This design was run with a modified .lib file in place of the original IHP SG13G2 PDK's. Gate delays, capacitances and power were changed (see the excerpt below), so these are not the results of the original IHP SG13G2. The PDK's .lef, .gds and wire RC files are unchanged.

==> config.mk <==
export PLATFORM = ihp-sg13g2
export DESIGN_NAME = button_conditioner
export DESIGN_NICKNAME = d
export VERILOG_FILES = /design/src/rtl/button_conditioner.sv
export SDC_FILE = /design/constraint.sdc
export NUM_CORES = 1
export LEC_CHECK = 0
export BUFFER_PORTS_ARGS = -buffer_cell sg13g2_buf_4
export CAP_MARGIN = 15
export CORE_AREA = 24 24 195 198
export DETAILED_ROUTE_END_ITERATION = 10
export DIE_AREA = 0 0 219 222
export LIB_FILES = /design/modified/sg13g2_stdcell_typ_1p20V_25C.lib
export PLACE_DENSITY = 0.92
export SYNTH_ARGS = -nofsm -noshare
export SYNTH_HDL_FRONTEND = slang
export SYNTH_SLANG_ARGS = --single-unit
==> constraint.sdc <==
create_clock -name clk -period 2.4 [get_ports clk]
set_input_delay 0.24 -clock clk [delete_from_list [all_inputs] [get_ports clk]]
set_output_delay 0.24 -clock clk [all_outputs]
set_load 0.02 [all_outputs]
==> src/rtl/button_conditioner.sv <==
// button_conditioner: multi-channel push-button front end.
// Each channel is synchronised, debounced and turned into a clean level plus
// single-cycle press/release events, with long-press detection and optional
// auto-repeat while the button stays held. Every output is registered.
// The release event is named `released` because `release` is a reserved word.

module button_conditioner #(
  parameter int CHANNELS        = 3,
  parameter int CNT_W           = 26,
  parameter int DEBOUNCE_CYCLES = 1_000_000,
  parameter int LONG_CYCLES     = 25_000_000,
  parameter int REPEAT_CYCLES   = 5_000_000
) (
  input  logic                clk,
  input  logic                clr,
  input  logic [CHANNELS-1:0] btn_in,
  input  logic [CHANNELS-1:0] rpt_en,
  output logic [CHANNELS-1:0] level,
  output logic [CHANNELS-1:0] press,
  output logic [CHANNELS-1:0] released,
  output logic [CHANNELS-1:0] long_press,
  output logic [CHANNELS-1:0] rpt,
  output logic                any_press
);

  typedef enum logic [1:0] {
    IDLE,    // released, waiting for a rising synchronised input
    ARM,     // candidate press, counting stable-high cycles
    HELD,    // accepted press, running the long/repeat timer
    DISARM   // candidate release, counting stable-low cycles
  } state_t;

  // Terminal counts, compared against the pre-increment counter value.
  localparam logic [CNT_W-1:0] DEB_LAST  = CNT_W'(DEBOUNCE_CYCLES - 1);
  localparam logic [CNT_W-1:0] LONG_LAST = CNT_W'(LONG_CYCLES - 1);
  localparam logic [CNT_W-1:0] RPT_LAST  = CNT_W'(REPEAT_CYCLES - 1);

  logic [CHANNELS-1:0] sync1;
  logic [CHANNELS-1:0] sync2;

  state_t              state [CHANNELS];
  logic [CNT_W-1:0]    dcnt  [CHANNELS];
  logic [CNT_W-1:0]    hcnt  [CHANNELS];
  logic [CHANNELS-1:0] long_done;

  // Event strobes for the coming edge; registered into the outputs below.
  logic [CHANNELS-1:0] in_hold;
  logic [CHANNELS-1:0] press_set;
  logic [CHANNELS-1:0] rel_set;
  logic [CHANNELS-1:0] long_set;
  logic [CHANNELS-1:0] rpt_set;

  // Two-flop synchroniser for the asynchronous button pins.
  always_ff @(posedge clk) begin
    // NOTE: non-blocking assignments so each flop samples the pre-edge value
    // of the previous stage; blocking here would collapse the two stages.
    if (clr) begin
      sync1 <= '0;
      sync2 <= '0;
    end else begin
      sync1 <= btn_in;
      sync2 <= sync1;
    end
  end

  // Decode which events each channel produces on the next edge.
  always_comb begin
    // NOTE: every output of this block gets a default first, so no path can
    // leave one unassigned and infer a latch.
    in_hold   = '0;
    press_set = '0;
    rel_set   = '0;
    long_set  = '0;
    rpt_set   = '0;
    for (int i = 0; i < CHANNELS; i++) begin
      in_hold[i]   = (state[i] == HELD) || (state[i] == DISARM);
      press_set[i] = (state[i] == ARM) && sync2[i] && (dcnt[i] == DEB_LAST);
      rel_set[i]   = (state[i] == DISARM) && !sync2[i] && (dcnt[i] == DEB_LAST);
      // The hold timer runs in HELD and DISARM alike, so a release bounce
      // does not shift long_press; an accepted release drops pending events.
      long_set[i]  = in_hold[i] && !rel_set[i] && !long_done[i]
                     && (hcnt[i] == LONG_LAST);
      rpt_set[i]   = in_hold[i] && !rel_set[i] && long_done[i] && rpt_en[i]
                     && (hcnt[i] == RPT_LAST);
    end
  end

  // Per-channel debounce FSM, hold timer and registered event outputs.
  always_ff @(posedge clk) begin
    if (clr) begin
      level      <= '0;
      press      <= '0;
      released   <= '0;
      long_press <= '0;
      rpt        <= '0;
      any_press  <= 1'b0;
      long_done  <= '0;
      for (int i = 0; i < CHANNELS; i++) begin
        state[i] <= IDLE;
        dcnt[i]  <= '0;
        hcnt[i]  <= '0;
      end
    end else begin
      press      <= press_set;
      released   <= rel_set;
      long_press <= long_set;
      rpt        <= rpt_set;
      any_press  <= |press_set;

      for (int i = 0; i < CHANNELS; i++) begin
        // Debounce state machine.
        unique case (state[i])
          IDLE: begin
            if (sync2[i]) begin
              state[i] <= ARM;
              dcnt[i]  <= '0;
            end
          end
          ARM: begin
            if (!sync2[i]) begin
              state[i] <= IDLE;
              dcnt[i]  <= '0;
            end else if (press_set[i]) begin
              state[i]     <= HELD;
              dcnt[i]      <= '0;
              hcnt[i]      <= '0;
              long_done[i] <= 1'b0;
              level[i]     <= 1'b1;
            end else begin
              dcnt[i] <= dcnt[i] + CNT_W'(1);
            end
          end
          HELD: begin
            if (!sync2[i]) begin
              state[i] <= DISARM;
              dcnt[i]  <= '0;
            end
          end
          DISARM: begin
            if (sync2[i]) begin
              state[i] <= HELD;
              dcnt[i]  <= '0;
            end else if (rel_set[i]) begin
              state[i] <= IDLE;
              dcnt[i]  <= '0;
              level[i] <= 1'b0;
            end else begin
              dcnt[i] <= dcnt[i] + CNT_W'(1);
            end
          end
          default: begin
            state[i] <= IDLE;
            dcnt[i]  <= '0;
          end
        endcase

        // Hold timer: long-press first, then auto-repeat while enabled.
        if (rel_set[i]) begin
          hcnt[i]      <= '0;
          long_done[i] <= 1'b0;
        end else if (in_hold[i]) begin
          if (!long_done[i]) begin
            if (long_set[i]) begin
              hcnt[i]      <= '0;
              long_done[i] <= 1'b1;
            end else begin
              hcnt[i] <= hcnt[i] + CNT_W'(1);
            end
          end else if (rpt_en[i]) begin
            hcnt[i] <= rpt_set[i] ? '0 : hcnt[i] + CNT_W'(1);
          end else begin
            hcnt[i] <= '0;
          end
        end
      end
    end
  end

endmodule

==> ihp-sg13g2_excerpts/config.mk <==
# Some lines of ihp-sg13g2/config.mk
# The design's config.mk overrides what is set with ?=.
export DONT_USE_CELLS += \
sg13g2_lgcp_1 \
sg13g2_sighold \
sg13g2_slgcp_1 \
sg13g2_dfrbp_2
export CORE_MARGIN ?= 17.5
export PLACE_DENSITY ?= 0.65
export MIN_ROUTING_LAYER    ?= Metal2
export MAX_ROUTING_LAYER    ?= Metal5
==> ihp-sg13g2_excerpts/tech.lef <==
# Some lines of ihp-sg13g2/lef/sg13g2_tech.lef
LAYER Metal1
  TYPE ROUTING ;
  DIRECTION HORIZONTAL ;
  PITCH 0.42 ;
  WIDTH 0.16 ;
END Metal1
LAYER Metal2
  TYPE ROUTING ;
  DIRECTION VERTICAL ;
  PITCH 0.48 ;
  WIDTH 0.20 ;
END Metal2
LAYER Metal3
  TYPE ROUTING ;
  DIRECTION HORIZONTAL ;
  PITCH 0.42 ;
  WIDTH 0.20 ;
END Metal3
LAYER Metal4
  TYPE ROUTING ;
  DIRECTION VERTICAL ;
  PITCH 0.48 ;
  WIDTH 0.20 ;
END Metal4
LAYER Metal5
  TYPE ROUTING ;
  DIRECTION HORIZONTAL ;
  PITCH 0.42 ;
  WIDTH 0.20 ;
END Metal5
# Some lines of ihp-sg13g2/lef/sg13g2_stdcell.lef
SITE CoreSite
  CLASS CORE ;
  SIZE 0.48 BY 3.78 ;
END CoreSite
==> ihp-sg13g2_excerpts/setRC.tcl <==
# Some lines of ihp-sg13g2/setRC.tcl
# Resistance in kohm and capacitance in pF, per um of wire. Final timing uses extracted values instead.
set_layer_rc -layer Metal2 -resistance 2.53519E-03 -capacitance 1.69121E-04
set_layer_rc -layer Metal3 -resistance 1.54329E-03 -capacitance 1.82832E-04
set_layer_rc -layer Metal4 -resistance 6.31424E-04 -capacitance 1.66454E-04
set_layer_rc -layer Metal5 -resistance 6.84051E-04 -capacitance 8.57431E-05
set_wire_rc -signal -resistance 2.07259E-03 -capacitance 1.73072E-04
set_wire_rc -clock -resistance 2.48603E-03 -capacitance 1.44812E-04
==> ihp-sg13g2_excerpts/modified/cells.lib <==
/* modified .lib (not the original values) */
/* Excerpt of the modified library that the flow read. Cells: for some kinds of gate, the type with
   the most instances after synthesis of the first run. Some cells of the worst setup path after
   layout of the first run are included. Some of that path's arcs have their delay table, with only
   the index points near the path's slews and loads. Of an arc's conditions, only those that set its
   delay on the path are kept. Further tables are examples, with their first few index points only.
   Everything else is left out. */
/* /design/modified/sg13g2_stdcell_typ_1p20V_25C.lib (modified) */
library (sg13g2_stdcell_typ_1p20V_25C) {
  delay_model : table_lookup;
  capacitive_load_unit (1,pf);
  leakage_power_unit : "1pW";
  time_unit : "1ns";
  voltage_unit : "1V";
  nom_voltage : 1.2;
  power_lut_template (POWER_7x7ds1) {
    variable_1 : input_transition_time;
    variable_2 : total_output_net_capacitance;
  }
  lu_table_template (TIMING_DELAY_7x7ds1) {
    variable_1 : input_net_transition;
    variable_2 : total_output_net_capacitance;
  }
  power_lut_template (passive_POWER_7x1ds1) {
    variable_1 : input_transition_time;
  }
  cell (sg13g2_a21oi_1) {
    area : 9.072;
    cell_leakage_power : 188.887;
    pin (Y) {
      direction : "output";
      function : "!((A1*A2)+B1)";
      max_capacitance : 0.3;
      timing () {
        related_pin : "A1";
        timing_sense : negative_unate;
        timing_type : combinational;
        cell_rise (TIMING_DELAY_7x7ds1) {
          index_1 ("0.0186, 0.0966, 0.174");
          index_2 ("0.001, 0.0234");
          values ( \
            "0.041281, 0.157259", \
            "0.0639301, 0.185823", \
            "0.0763282, 0.209838" \
          );
        }
      }
    }
    pin (A1) {
      direction : "input";
      capacitance : 0.00235086;
      rise_capacitance : 0.00232902;
      fall_capacitance : 0.0023727;
    }
    pin (A2) {
      direction : "input";
      capacitance : 0.0023786;
      rise_capacitance : 0.00241474;
      fall_capacitance : 0.00234246;
    }
    pin (B1) {
      direction : "input";
      capacitance : 0.00224507;
      rise_capacitance : 0.00230006;
      fall_capacitance : 0.00219008;
    }
  }
  cell (sg13g2_and2_1) {
    area : 9.072;
    cell_leakage_power : 207.791;
    pin (X) {
      direction : "output";
      function : "(A*B)";
      max_capacitance : 0.3;
    }
    pin (A) {
      direction : "input";
      capacitance : 0.00244086;
      rise_capacitance : 0.0024426;
      fall_capacitance : 0.00243911;
    }
    pin (B) {
      direction : "input";
      capacitance : 0.00243468;
      rise_capacitance : 0.00248592;
      fall_capacitance : 0.00238343;
    }
  }
  cell (sg13g2_and4_1) {
    area : 14.5152;
    pin (X) {
      direction : "output";
      function : "(A*B*C*D)";
      max_capacitance : 0.3;
      timing () {
        related_pin : "D";
        timing_sense : positive_unate;
        timing_type : combinational;
        cell_rise (TIMING_DELAY_7x7ds1) {
          index_1 ("0.3294, 0.6408");
          index_2 ("0.0234, 0.039");
          values ( \
            "0.401768, 0.462271", \
            "0.469868, 0.531908" \
          );
        }
      }
    }
    pin (A) {
      direction : "input";
      capacitance : 0.00227498;
      rise_capacitance : 0.00226214;
      fall_capacitance : 0.00228781;
    }
    pin (B) {
      direction : "input";
      capacitance : 0.00239596;
      rise_capacitance : 0.00242905;
      fall_capacitance : 0.00236286;
    }
    pin (C) {
      direction : "input";
      capacitance : 0.00239154;
      rise_capacitance : 0.00243357;
      fall_capacitance : 0.00234951;
    }
    pin (D) {
      direction : "input";
      capacitance : 0.00239918;
      rise_capacitance : 0.00245028;
      fall_capacitance : 0.00234808;
    }
  }
  cell (sg13g2_buf_1) {
    area : 7.2576;
    cell_leakage_power : 183.126;
    pin (X) {
      direction : "output";
      function : "A";
      max_capacitance : 0.3;
      timing () {
        related_pin : "A";
        timing_sense : positive_unate;
        timing_type : combinational;
        cell_fall (TIMING_DELAY_7x7ds1) {
          index_1 ("0.0966, 0.174, 0.3294");
          index_2 ("0.0234, 0.039");
          values ( \
            "0.126501, 0.157606", \
            "0.145483, 0.176685", \
            "0.173184, 0.204301" \
          );
        }
      }
    }
    pin (A) {
      direction : "input";
      capacitance : 0.00237656;
      rise_capacitance : 0.00240737;
      fall_capacitance : 0.00234575;
    }
  }
  cell (sg13g2_dfrbpq_1) {
    area : 48.9888;
    cell_leakage_power : 1000.61;
    pin (Q) {
      direction : "output";
      function : "IQ";
      max_capacitance : 0.3;
      timing () {
        related_pin : "CLK";
        timing_sense : non_unate;
        timing_type : rising_edge;
        cell_fall (TIMING_DELAY_7x7ds1) {
          index_1 ("0.0186, 0.0966");
          index_2 ("0.001, 0.0234");
          values ( \
            "0.141942, 0.192389", \
            "0.176542, 0.227105" \
          );
        }
      }
    }
    pin (CLK) {
      direction : "input";
      capacitance : 0.00271429;
      rise_capacitance : 0.00290996;
      fall_capacitance : 0.002486;
      internal_power () {
        rise_power (passive_POWER_7x1ds1) {
          index_1 ("0.0186, 0.0966, 0.174");
          values ( \
            "0.0112677, 0.0108737, 0.0109006" \
          );
        }
      }
    }
    pin (D) {
      direction : "input";
      capacitance : 0.00139123;
      rise_capacitance : 0.00138134;
      fall_capacitance : 0.00140113;
    }
    pin (RESET_B) {
      direction : "input";
      capacitance : 0.00498493;
      rise_capacitance : 0.00499466;
      fall_capacitance : 0.00497681;
    }
    ff (IQ,IQN) {
      clear : "RESET_B'";
      clocked_on : "CLK";
      next_state : "D";
    }
  }
  cell (sg13g2_inv_1) {
    area : 5.4432;
    cell_leakage_power : 97.0249;
    pin (Y) {
      direction : "output";
      function : "!(A)";
      max_capacitance : 0.3;
      timing () {
        related_pin : "A";
        timing_sense : negative_unate;
        timing_type : combinational;
        cell_rise (TIMING_DELAY_7x7ds1) {
          index_1 ("0.0186, 0.0966, 0.174");
          index_2 ("0.001, 0.0234, 0.039");
          values ( \
            "0.0292019, 0.120554, 0.181955", \
            "0.0565634, 0.180878, 0.244726", \
            "0.0702322, 0.228663, 0.299957" \
          );
        }
      }
    }
    pin (A) {
      direction : "input";
      capacitance : 0.00246601;
      rise_capacitance : 0.00251051;
      fall_capacitance : 0.00242151;
    }
  }
  cell (sg13g2_mux2_1) {
    area : 18.144;
    cell_leakage_power : 468.044;
    pin (X) {
      direction : "output";
      function : "(!S*A0)+(S*A1)";
      max_capacitance : 0.3;
      timing () {
        related_pin : "A0";
        timing_sense : positive_unate;
        timing_type : combinational;
        cell_rise (TIMING_DELAY_7x7ds1) {
          index_1 ("0.0186, 0.0966");
          index_2 ("0.001, 0.0234");
          values ( \
            "0.0979808, 0.185564", \
            "0.142025, 0.230021" \
          );
        }
      }
    }
    pin (A0) {
      direction : "input";
      capacitance : 0.00266933;
      rise_capacitance : 0.00271009;
      fall_capacitance : 0.00262856;
    }
    pin (A1) {
      direction : "input";
      capacitance : 0.00276923;
      rise_capacitance : 0.00280982;
      fall_capacitance : 0.00272863;
    }
    pin (S) {
      direction : "input";
      capacitance : 0.0048483;
      rise_capacitance : 0.00489273;
      fall_capacitance : 0.00480387;
    }
  }
  cell (sg13g2_nand3_1) {
    area : 9.072;
    cell_leakage_power : 150.83;
    pin (Y) {
      direction : "output";
      function : "!(A*B*C)";
      max_capacitance : 0.3;
      timing () {
        related_pin : "A";
        timing_sense : negative_unate;
        timing_type : combinational;
        cell_rise (TIMING_DELAY_7x7ds1) {
          index_1 ("0.0186, 0.0966, 0.174");
          index_2 ("0.001, 0.0234, 0.039");
          values ( \
            "0.0263872, 0.0920688, 0.136605", \
            "0.050773, 0.136339, 0.182307", \
            "0.0628738, 0.171519, 0.222784" \
          );
        }
      }
      internal_power () {
        related_pin : "C";
        rise_power (POWER_7x7ds1) {
          index_1 ("0.0186, 0.0966");
          index_2 ("0.001, 0.0234, 0.039");
          values ( \
            "0.00158329, 0.00159132, 0.00156465", \
            "0.00144036, 0.00151949, 0.00151558" \
          );
        }
      }
    }
    pin (A) {
      direction : "input";
      capacitance : 0.00322534;
      rise_capacitance : 0.00326563;
      fall_capacitance : 0.00318506;
    }
    pin (B) {
      direction : "input";
      capacitance : 0.00337063;
      rise_capacitance : 0.0034887;
      fall_capacitance : 0.00325256;
    }
    pin (C) {
      direction : "input";
      capacitance : 0.00333667;
      rise_capacitance : 0.00347228;
      fall_capacitance : 0.00320106;
    }
  }
  cell (sg13g2_nor2_1) {
    area : 7.2576;
    cell_leakage_power : 210.626;
    pin (Y) {
      direction : "output";
      function : "!(A+B)";
      max_capacitance : 0.3;
      internal_power () {
        related_pin : "B";
        rise_power (POWER_7x7ds1) {
          index_1 ("0.0186, 0.0966, 0.174");
          index_2 ("0.001, 0.0234");
          values ( \
            "0.00203968, 0.00242118", \
            "0.00196351, 0.00218989", \
            "0.00210421, 0.0021697" \
          );
        }
      }
    }
    pin (A) {
      direction : "input";
      capacitance : 0.00346638;
      rise_capacitance : 0.00343389;
      fall_capacitance : 0.00349887;
    }
    pin (B) {
      direction : "input";
      capacitance : 0.00332773;
      rise_capacitance : 0.00341176;
      fall_capacitance : 0.00324369;
    }
  }
  cell (sg13g2_nor2_2) {
    area : 10.8864;
    pin (Y) {
      direction : "output";
      function : "!(A+B)";
      max_capacitance : 0.3;
      timing () {
        related_pin : "A";
        timing_sense : negative_unate;
        timing_type : combinational;
        cell_fall (TIMING_DELAY_7x7ds1) {
          index_1 ("0.0966, 0.174, 0.3294, 0.6408");
          index_2 ("0.0234, 0.039");
          values ( \
            "0.127833, 0.158029", \
            "0.166505, 0.204445", \
            "0.223148, 0.273463", \
            "0.303729, 0.374822" \
          );
        }
      }
    }
    pin (A) {
      direction : "input";
      capacitance : 0.00661578;
      rise_capacitance : 0.00656366;
      fall_capacitance : 0.00666791;
    }
    pin (B) {
      direction : "input";
      capacitance : 0.00638892;
      rise_capacitance : 0.00655628;
      fall_capacitance : 0.00622156;
    }
  }
  cell (sg13g2_o21ai_1) {
    area : 9.072;
    cell_leakage_power : 154.501;
    pin (Y) {
      direction : "output";
      function : "!((A1+A2)*B1)";
      max_capacitance : 0.3;
      timing () {
        related_pin : "B1";
        timing_sense : negative_unate;
        timing_type : combinational;
        when : "(!A1 * A2)";
        cell_rise (TIMING_DELAY_7x7ds1) {
          index_1 ("0.0186, 0.0966, 0.174");
          index_2 ("0.001, 0.0234");
          values ( \
            "0.0222796, 0.0882835", \
            "0.0424932, 0.125168", \
            "0.0531355, 0.155933" \
          );
        }
      }
    }
    pin (A1) {
      direction : "input";
      capacitance : 0.00343898;
      rise_capacitance : 0.00353346;
      fall_capacitance : 0.0033445;
    }
    pin (A2) {
      direction : "input";
      capacitance : 0.00340741;
      rise_capacitance : 0.00359809;
      fall_capacitance : 0.00321673;
    }
    pin (B1) {
      direction : "input";
      capacitance : 0.00327382;
      rise_capacitance : 0.00336561;
      fall_capacitance : 0.00318203;
    }
  }
  cell (sg13g2_or2_1) {
    area : 9.072;
    cell_leakage_power : 175.789;
    pin (X) {
      direction : "output";
      function : "(A+B)";
      max_capacitance : 0.3;
    }
    pin (A) {
      direction : "input";
      capacitance : 0.00219719;
      rise_capacitance : 0.00218878;
      fall_capacitance : 0.00220559;
    }
    pin (B) {
      direction : "input";
      capacitance : 0.00204444;
      rise_capacitance : 0.00209057;
      fall_capacitance : 0.00199829;
    }
  }
  cell (sg13g2_or4_1) {
    area : 14.5152;
    pin (X) {
      direction : "output";
      function : "(A+B+C+D)";
      max_capacitance : 0.3;
      timing () {
        related_pin : "B";
        timing_sense : positive_unate;
        timing_type : combinational;
        cell_fall (TIMING_DELAY_7x7ds1) {
          index_1 ("0.0186, 0.0966, 0.174");
          index_2 ("0.001, 0.0234, 0.039");
          values ( \
            "0.154126, 0.228019, 0.263071", \
            "0.176673, 0.2507, 0.285905", \
            "0.193508, 0.268053, 0.303458" \
          );
        }
      }
    }
    pin (A) {
      direction : "input";
      capacitance : 0.00230319;
      rise_capacitance : 0.00231491;
      fall_capacitance : 0.00229147;
    }
    pin (B) {
      direction : "input";
      capacitance : 0.00222246;
      rise_capacitance : 0.0022537;
      fall_capacitance : 0.00219123;
    }
    pin (C) {
      direction : "input";
      capacitance : 0.00219331;
      rise_capacitance : 0.00223868;
      fall_capacitance : 0.00214794;
    }
    pin (D) {
      direction : "input";
      capacitance : 0.00212024;
      rise_capacitance : 0.00221305;
      fall_capacitance : 0.00202743;
    }
  }
  cell (sg13g2_tiehi) {
    area : 7.2576;
    cell_leakage_power : 137.036;
    pin (L_HI) {
      direction : "output";
      function : "1";
    }
  }
  cell (sg13g2_xor2_1) {
    area : 14.5152;
    cell_leakage_power : 341.911;
    pin (X) {
      direction : "output";
      function : "(A^B)";
      max_capacitance : 0.3;
      timing () {
        related_pin : "A";
        timing_sense : non_unate;
        timing_type : combinational;
        cell_rise (TIMING_DELAY_7x7ds1) {
          index_1 ("0.0186, 0.0966, 0.174");
          index_2 ("0.001, 0.0234");
          values ( \
            "0.0769313, 0.249774", \
            "0.114415, 0.293135", \
            "0.137354, 0.329635" \
          );
        }
      }
    }
    pin (A) {
      direction : "input";
      capacitance : 0.00471112;
      rise_capacitance : 0.00476719;
      fall_capacitance : 0.00465504;
    }
    pin (B) {
      direction : "input";
      capacitance : 0.0042112;
      rise_capacitance : 0.00427775;
      fall_capacitance : 0.00414465;
    }
  }
}
# results with the modified .lib
## The excerpt's cells in the synthesized netlist of the first run

Cells by type:

| cell | count | area of all instances (um^2) |
|---|---|---|
| dfrbpq_1 | 187 | 9160.9 |
| nor2_1 | 102 | 740.3 |
| nand3_1 | 81 | 734.8 |
| o21ai_1 | 77 | 698.5 |
| a21oi_1 | 75 | 680.4 |
| buf_1 | 74 | 537.1 |
| and2_1 | 55 | 499.0 |
| xor2_1 | 49 | 711.2 |
| inv_1 | 38 | 206.8 |
| or2_1 | 18 | 163.3 |
| and4_1 | 17 | 246.8 |
| or4_1 | 7 | 101.6 |
| nor2_2 | 4 | 43.5 |
| mux2_1 | 1 | 18.1 |
| tiehi | 1 | 7.3 |
| other types (21) | 407 | 4392.4 |
| total | 1193 | 18942.1 |

## Slew, load and delay along the final worst setup path of the first run

Extracted parasitics: loads include the wires, and delays are computed at the effective capacitance, not at the whole load.

- Kind: reg2reg
- Clock arrival at the launching flip-flop: 0.3252 ns

Arcs:

| cell | arc | edge in and out | wire delay to the input (ns) | input slew (ns) | fanout | load capacitance (pF) | cell delay (ns) | arrival at the output (ns) |
|---|---|---|---|---|---|---|---|---|
| dfrbpq_1 | CLK->Q | rise->fall | 0.0000 | 0.0239 | 5 | 0.0191 | 0.1851 | 0.5103 |
| or4_1 | B->X | fall->fall | 0.0001 | 0.0611 | 2 | 0.0084 | 0.1907 | 0.7011 |
| nor4_1 | C->Y | fall->rise | 0.0001 | 0.0487 | 4 | 0.0210 | 0.4802 | 1.1814 |
| and4_1 | D->X | rise->rise | 0.0004 | 0.5481 | 5 | 0.0346 | 0.4937 | 1.6754 |
| nor2_2 | A->Y | rise->fall | 0.0006 | 0.2112 | 6 | 0.0250 | 0.1842 | 1.8602 |
| buf_1 | A->X | fall->fall | 0.0004 | 0.1216 | 8 | 0.0367 | 0.1587 | 2.0193 |
| or4_1 | B->X | fall->fall | 0.0007 | 0.1064 | 1 | 0.0087 | 0.2043 | 2.2242 |
| o21ai_1 | B1->Y | fall->rise | 0.0002 | 0.0522 | 1 | 0.0049 | 0.0437 | 2.2681 |

- Arrival time: 2.2682 ns
- Required time: 2.6035 ns
- Path slack: 0.3353 ns

# results with the modified .lib
==> impl_results.md, run 1 <==
* CP Depth at 7
* Top cells by count, synth: 187 x dfrbpq_1, 102 x nor2_1, 81 x nand2_1, 81 x nand3_1, 77 x o21ai_1
* Worst Skew at 0.00961 ns
* Multi-input combinational cell area at 0.00865 mm²
* CP max stage cell: and4_1
* Dominant cell type by area after synthesis: dfrbpq_1
* RSZ-0062 raised after global routing: no
* Die Area at 0.0486 mm²
* Crit start category: flop
* CTS max path bufs at 3
* Failing checks: fanout limit
* Vias in the first global route at 8585
* CP Capture Type: flop
* Die Y at roughly 220 µm
* Total gr overflow at 0
* Reg2reg end: hcnt[2][17]$_SDFFCE_PP0P_
* Slew @ Worst Pin at between 0.5 and 0.6 ns
* Unique masters post-synth at 36
* IO Port Bufs at 23
* GP Congestion at 0.474
* Pwr Total at 6.87 mW
* H-tree depth at 5
* WP data arrival at 2.27 ns
* Area grow syn2layout at 14.5%
* Primary FF master, synth: dfrbpq_1
* Hold-critical path depth at 2
* First-iteration detailed-routing DRC count at between 500 and 600
* Setup Fix Bufs, Post-CTS at 0
* Flop2flop setup slack at ~0.34 ns
* Diode count at 0
* Crit-path cells: or4_1, nor4_1, and4_1, nor2_2, buf_1, or4_1, o21ai_1
* Fin. Hold Viols at 0
* Mean Syn Cell Area at 15.9 µm²
* CTS buffer count at 49
* Post-Synthesis Cells at 1193
* Initial antenna violation count at 0
* Routed len/inst at 22.8 µm
* Fill cells at roughly 1200
* Worst reg2reg path depth at 7
* Final worst path period share at around 86%
* Worst-path clk slew at 0.02 ns
* CP Class: flop to flop
* Peak VDD IR at 4.45 mV
* Share of cells above drive strength 1 at 6.80%
* Num tapcells at 0
* Final Max Slew Viols at 0
* Max-cap violations at 0
* Reg-to-reg startpoint: dcnt[2][23]$_SDFFCE_PN0P_
* Static Leak at 1270 nW
* End of the critical path: hcnt[2][17]$_SDFFCE_PP0P_
* Setup violators final at 0
* Synthesized area at between 0.015 and 0.02 mm²
* Core area at roughly 0.029 mm²
* Largest net degree at the start of global routing at 17
* HP Class: primary input to flop
* Starting density of the core at 65.2%
* CP Max Fanout at 8
* Vias per cell at roughly 6.3
* CP startpoint: dcnt[2][23]$_SDFFCE_PN0P_
* Max-fanout violation count at 1
* Cell mode on critical path: or4_1
* Tot GR Track Use at 8.88%
* Power density over the cells at 317 mW/mm²
* Kind of cell adding the most delay to the critical path: simple AND/OR/NAND/NOR gates
* Detailed Routing Iterations Pass 1 at 5
* Post-cts sizing count at 0
* Clock Latency Late Sink at 0.33 ns
* Detailed-route DRC error count at 0
* Die width at between 200 and 250 µm
* # IOs at 24
* Rows at 45
* Cell at the root of the clock tree: buf_8
* Fmax at between 400 and 500 MHz
* Worst path max stage delay at 0.49 ns
* Area contributors post-synth: dfrbpq_1 48%, nor2_1 3.9%, nand3_1 3.9%
* Top-count cell post-synth: dfrbpq_1
* Flops & latches, synth at approximately 190
* WL final at 32200 µm
* Seq/Total Area, Yosys at 48.4%
* Nets at 1417
* Reg area at 0.00916 mm²
* DP HPWL at between 20000 and 25000 µm
* Required time of the critical path at 2.60 ns
* CTS tree: built
* First-pass GRT wire length at 52600 µm
* Clk sink count at 187
* Setup TNS at 0 ns
* Fin crit period at 2.06 ns
* Buffers & Inverters on Critical Path at 1
* Hold_buf cts at 0
* Warnings from Yosys at 1
* Status: finished, violations left
* Routed via count at ~8900
* Synth top area share at around 48%
* Final ANT Viol Nets at 0
* Slew HR at 77.9%
[placed cells by master (no fill, tap or decap), types with 23 or more instances in the layout]
| master | n |
|---|---|
| a21o_1 | 34 |
| a21oi_1 | 75 |
| and2_1 | 55 |
| buf_1 | 54 |
| buf_4 | 23 |
| buf_8 | 33 |
| dfrbpq_1 | 187 |
| inv_1 | 38 |
| nand2_1 | 81 |
| nand3_1 | 81 |
| nand4_1 | 64 |
| nor2_1 | 102 |
| nor3_1 | 35 |
| nor4_1 | 42 |
| o21ai_1 | 77 |
| tiehi | 187 |
| xnor2_1 | 31 |
| xor2_1 | 49 |
[sequential cells by signal, indices dropped and copies added (netlist names)]
register,count
sync1,3
released,3
hcnt,78
long_press,3
any_press,1
rpt,3
long_done,3
sync2,3
press,3
dcnt,78
state,6
level,3
[cells by family after synthesis]
| kind of cell | Yosys count | share of synthesized area, % |
|---|---|---|
| AOI/OAI and AO/OA | 193 | 9.96 |
| xor gates and xnor gates | 80 | 6.13 |
| buffers and inverters | 140 | 5.94 |
| DFF | 187 | 48.4 |
| muxes | 1 | 0.0958 |
| other | 1 | 0.0383 |
| and+or+nand+nor | 591 | 29.5 |
[report_power, final]
part / internal, mW / switching [mW]
clock network: 1.47 / 0.959
logic: 0.0199 / 0.0950
registers: 4.32 / 0.00494
total: 5.81 / 1.06
[metrics by stage]
step           hold WS, ns  area, µm²  setup WS, ns  utilization (%)  std cells
2_1_floorplan        0.250      20300         0.786                -       1379
3_3_place_gp         0.259      20100         0.516             69.3       1358
3_5_place_dp         0.259      20100         0.464             69.3       1358
4_1_cts             0.0564      21700         0.398             74.6       1412
5_1_grt             0.0484      21700         0.220             74.6       1412
6_report            0.0831      21700         0.335             74.6       1412
[worst min-delay path by stage]
stage,from,end,slack (ns)
after global routing,btn_in[0],sync1[0]$_SDFF_PP0_,0.05
after floorplan,hcnt[0][5]$_SDFFCE_PP0P_,hcnt[0][5]$_SDFFCE_PP0P_,0.25
final,btn_in[0],sync1[0]$_SDFF_PP0_,0.08
after CTS,btn_in[0],sync1[0]$_SDFF_PP0_,0.06
after global placement,sync1[1]$_SDFF_PP0_,sync2[1]$_SDFF_PP0_,0.26
after detailed placement,sync1[0]$_SDFF_PP0_,sync2[0]$_SDFF_PP0_,0.26
[per-layer routing]
layer,part of all wire [%],GRT usage (%),wire length (µm),vias up
Metal1,-,-,-,4544
Metal3,39,12.3,12600,326
Metal2,56,24.4,17900,4012
Metal5,0.13,0,41,-
Metal4,5.1,0.239,1630,7
[cell type report]
cell class                      instances  area share (%)
Inverter                               39           0.987
Timing Repair Buffer                   80            3.47
Clock buffer                           54            7.15
Tie cell                              187            6.26
Multi-Input combinational cell        865            39.9
Sequential cell                       187            42.2
(Power assumes the default switching activity.)
==> run 2, diff against run 1 <==
- CORE_AREA: 24 24 195 198 -> 18 18 188 191
- DIE_AREA: 0 0 219 222 -> 0 0 206 209
- PLACE_DENSITY: 0.92 -> 0.93
# results with the modified .lib
==> run 2 against run 1 <==
Effect of this change:
- the flow still finishes with violations (fanout limit)
- critical path depth is the same
- die area fell by 11%
- register-to-register slack worse by 0.03 ns
- core utilization rose by 0.65 points
- count of clock-buffer cells in the layout stayed put
- routed wire length is 2.9% higher
- final area about the same
- clock skew shrank 0.0026 ns
- global-route usage is 1.5 points higher
- setup slack worse by 0.032 ns
- sequential power about the same
- final cell count about the same
- critical endpoint is now hcnt[2][21]$_SDFFCE_PP0P_
- highest routed layer unchanged
==> impl_results.md, run 2 (synthesized netlist as in run 1, its figures left out) <==
* Failing checks: fanout limit
* DP HPWL at 22800 µm
* Fin crit period at 2.10 ns
* CP Class: flop to flop
* IO Port Bufs at 23
* H-tree depth at 5
* Starting density of the core at approximately two thirds
* Worst-path clk slew at 0.03 ns
* Detailed-route DRC error count at 0
* Hold_buf cts at 0
* Setup TNS at 0 ns
* Regs by FF count: dcnt: 78 flops, hcnt: 78 flops, state: 6 flops
* Vias in the first global route at 8872
* HP Class: primary input to flop
* Metal4 Use GR at 0.334%
* Hold-critical path depth at 2
* Pwr Total at 6.90 mW
* Routed via count at 9033
* Area grow syn2layout at 14.5%
* Crit-path cells: or4_1, nor4_1, and4_1, nor2_2, buf_1, or3_2, a21oi_1
* WL final at about 33000 µm
* CTS max path bufs at 3
* Placed cells at approximately 1400
* Slew HR at 75.8%
* CP Max Fanout at 8
* Core area at between 0.02 and 0.03 mm²
* Slew @ Worst Pin at 0.606 ns
* Pre-CTS WS at 0.468 ns
* Peak VDD IR at 4.32 mV
* Crit start category: flop
* # IOs at 24
* Cell at the root of the clock tree: buf_8
* RSZ-0062 raised after global routing: no
* Max-cap violations at 0
* Largest net degree at the start of global routing at 17
* First-iteration detailed-routing DRC count at 888
* CP Capture Type: flop
* Share of cells above drive strength 1 at 6.72%
* Final ANT Viol Nets at 0
* Nets at 1418
* Static Leak at approximately 1200 nW
* Most frequent cells in the layout: 187 x dfrbpq_1, 187 x tiehi, 102 x nor2_1
* Setup violators final at 0
* Status: finished, violations left
* Final Max Slew Viols at 0
* Grt Metal2 use at 28.2%
* Clock Latency Late Sink at roughly 0.33 ns
* Fmax at 477 MHz
* CTS tree: built
* Tot GR Track Use at 10.4%
* Setup Fix Bufs, Post-CTS at 0
* First-pass GRT wire length at about 55000 µm
* Clk sink count at 187
* Power density over the cells at 318 mW/mm²
* Final worst path period share at 87.4%
* Worst Setup Slack, final at 0.303 ns
* GP Congestion at 0.469
* CP max stage cell: and4_1
* Die Area at 0.0431 mm²
* Final cell count without fillers at between 1000 and 1500
* Hold slack at 0.0854 ns
* Worst Skew at roughly 0.007 ns
* Initial antenna violation count at 0
* Routed len/inst at 23.4 µm
* Total gr overflow at 0
* Metal3 Use GR at 14.6%
* Detailed Routing Iterations Pass 1 at 5
* Die width at 206 µm
* Max-fanout violation count at 1
* Top Usage Layer GRT: Metal2
* Rows at 45
* CTS buffer count at 49
* Post-cts sizing count at 0
* Die Y at 209 µm
* Required time of the critical path at 2.61 ns
* Worst path max stage delay at 0.49 ns
* Diode count at 0
* Worst reg2reg path depth at 7
* Vias per cell at ~6.4
* WP data arrival at 2.31 ns
* Fin. Hold Viols at 0
* Num tapcells at 0
run 2: changes by cell type in the layout (fill, tap and decap cells not counted):
cell and delta:
buf_1 +2, buf_2 -1
run 2: layout make-up:
cell class                      instances  area, µm²
Multi-Input combinational cell        865       8650
Clock buffer                           54       1550
Tie cell                              187       1360
Inverter                               39        214
Sequential cell                       187       9160
Fill cell                            1168       7130
Timing Repair Buffer                   81        758
run 2: critical path: cells and delay by family, from the launching register on:
family	cells	cell delay (ns)
simple gates	5	1.53
compound gates	1	0.09
buf+inv	1	0.15
flops	1	0.19
run 2: path summary, 6_finish.rpt:
check                            start                        end  slack [ns]
max          dcnt[2][23]$_SDFFCE_PN0P_  hcnt[2][21]$_SDFFCE_PP0P_        0.30
min                          btn_in[1]        sync1[1]$_SDFF_PP0_        0.09
max reg2reg  dcnt[2][23]$_SDFFCE_PN0P_  hcnt[2][21]$_SDFFCE_PP0P_        0.30
min reg2reg   hcnt[0][5]$_SDFFCE_PP0P_   hcnt[0][5]$_SDFFCE_PP0P_        0.28
run 2: where the power goes:
group / internal, mW / switching, mW
Combinational: 0.0201 / 0.0961
Clock: 1.47 / 0.983
Sequential: 4.32 / 0.00491
run 2: routing by layer:
metal / wire (µm) / vias up
Metal5: 143 / -
Metal4: 2060 / 18
Metal3: 12900 / 410
Metal2: 18000 / 4066
Metal1: - / 4539
run 2: through the flow:
stage | instance area, µm² | util [%]
after floorplan | 20300 | -
after global placement | 20100 | 69.9
after detailed placement | 20100 | 69.9
after CTS | 21700 | 75.3
after global routing | 21700 | 75.3
final | 21700 | 75.3
==> run 3, diff against run 2 <==
- ABC_CLOCK_PERIOD_IN_PS: not set -> 2400
- CAP_MARGIN: 15 -> not set
- CELL_PAD_IN_SITES_DETAIL_PLACEMENT: not set -> 0
- CELL_PAD_IN_SITES_GLOBAL_PLACEMENT: not set -> 1
- CORE_AREA: 18 18 188 191 -> 18 18 207 210
- DIE_AREA: 0 0 206 209 -> 0 0 225 228
- PLACE_DENSITY: 0.93 -> 0.92
# results with the modified .lib
==> run 3 against run 2 <==
Effect of this change:
- critical path depth unchanged
- core utilization down 14 points
- fmax up 3.5%
- sequential power barely moved
- combinational power shrank 3%
- sequential share of layout area hardly changed
- hold slack got worse by 0.0049 ns
- the run still ends with fanout limit unresolved
- power shrank 0.43%
- count of clock-buffer cells in the layout did not move
- final area barely moved
==> impl_results.md, run 3 (synthesized netlist as in run 1, its figures left out) <==
* Status: finished, violations left
* Failing checks: fanout limit
* H-tree depth at 5
* First-pass GRT wire length at 49000 µm
* Total gr overflow at 0
* Vias in the first global route at 8440
* Rows at 50
* Fin. Hold Viols at 0
* Final ANT Viol Nets at 0
* CP Capture Type: flop
* CP Max Fanout at 7
* Largest net degree at the start of global routing at 17
* DRT Metal2 WL at 15700 µm
* Final worst path period share at 84.5%
* Cell at the root of the clock tree: buf_8
* # IOs at 24
* Hold_buf cts at 0
* Metal3 Use GR at 12.4%
* Fin crit period at 2.03 ns
* Max-fanout violation count at 1
* Top Usage Layer GRT: Metal2
* Routed via count at 8393
* Initial antenna violation count at 0
* Clock Latency Late Sink at 0.33 ns
* Vias per cell at 5.93
* Die Y at 228 µm
* DP HPWL at ~22000 µm
* Tot GR Track Use at 7.77%
* Routed len/inst at 20.7 µm
* Detailed Routing Iterations Pass 1 at 4
* RSZ-0062 raised after global routing: no
* Die Area at 0.0513 mm²
* Nets at between 1000 and 1500
* CTS max path bufs at 3
* Share of cells above drive strength 1 at 6.64%
* Setup violators final at 0
* Crit start category: flop
* Static Leak at 2160 nW
* Regs by FF count: dcnt: 78 flops, hcnt: 78 flops, state: 6 flops
* Num tapcells at 0
* Core area at 0.0357 mm²
* Slew HR at 78.2%
* HP Class: primary input to flop
* Fill cells at 1868
* Most frequent cells in the layout: 187 x dfrbpq_1, 187 x tiehi, 102 x nor2_1
* Die width at about 230 µm
* Post-cts sizing count at 0
* Diode count at 0
* CP Class: flop to flop
* Power density over the cells at ~320 mW/mm²
* Setup TNS at 0 ns
* Multi-input combinational cell area at 0.00865 mm²
* CTS buffer count at between 40 and 50
* WL Metal3 at 13000 µm
* CTS tree: built
* Required time of the critical path at 2.62 ns
* Starting density of the core at 53.1%
* Area grow syn2layout at 14.6%
* Max-cap violations at 0
* Worst Skew at approximately 0.0074 ns
* WL final at 29300 µm
* Fmax at approximately 490 MHz
* Clk sink count at ~190
* Grt Metal2 use at approximately a fifth
* WP data arrival at 2.24 ns
* GP Congestion at roughly 0.44
* First-iteration detailed-routing DRC count at between 300 and 400
* Final Max Slew Viols at 0
* Final Util at between 60 and 70%
* Reg area at 0.00916 mm²
* Peak VDD IR at 4.23 mV
* Setup Fix Bufs, Post-CTS at 0
* Detailed-route DRC error count at 0
* Metal4 Use GR at 0%
* IO Port Bufs at 23
* Worst-path clk slew at ~0.02 ns
* Pwr Total at 6.87 mW
* Metal4 WL at 550 µm
* Slew @ Worst Pin at 0.546 ns
[run 3: cell count changes in the layout (fill, tap and decap cells not counted)]
cell and change:
buf_1 +3, buf_2 -1
[run 3: path summary, 6_finish.rpt]
| path | slack (ns) | to | start | cells after the start |
|---|---|---|---|---|
| max | 0.37 | hcnt[2][13]$_SDFFCE_PP0P_ | dcnt[2][20]$_SDFFCE_PN0P_ | 7 |
| min reg2reg | 0.27 | sync2[1]$_SDFF_PP0_ | sync1[1]$_SDFF_PP0_ | 1 |
| min | 0.08 | sync1[0]$_SDFF_PP0_ | btn_in[0] | 2 |
| max reg2reg | 0.37 | hcnt[2][13]$_SDFFCE_PP0P_ | dcnt[2][20]$_SDFFCE_PN0P_ | 7 |
[run 3: per-stage QoR]
step	instance area, µm²	hold WS, ns	instances	worst slack, ns
after global routing	21700	0.0554	1415	0.148
final	21700	0.0804	1415	0.373
after global placement	20200	0.260	1361	0.456
after detailed placement	20200	0.262	1361	0.401
after CTS	21700	0.0598	1415	0.387
after floorplan	20300	0.250	1379	0.786
[run 3: worst max-delay path: stages (launching register included)]
cell      delay (ns)
dfrbpq_1        0.21
or4_1           0.19
nor4_1          0.42
nand4_1         0.33
nand4_1         0.24
and2_1          0.30
buf_1           0.16
nor2_1          0.07
[run 3: area by class of cell]
class	count	area share, %
flip-flops and latches	187	42.2
multi-input cells	865	39.9
clock buffers	54	7.14
tie cells	187	6.25
repair buffers	83	3.55
inverters	39	0.987
[run 3: where the power goes]
part	switching [mW]	internal, mW
Clock	0.958	1.47
Sequential	0.00447	4.32
Combinational	0.0911	0.0203
Total	1.05	5.81
[run 3: per-layer routing]
metal	up-vias	part of all wire, %
Metal5	-	0
Metal4	0	1.9
Metal3	126	44
Metal2	3719	54
Metal1	4548	-
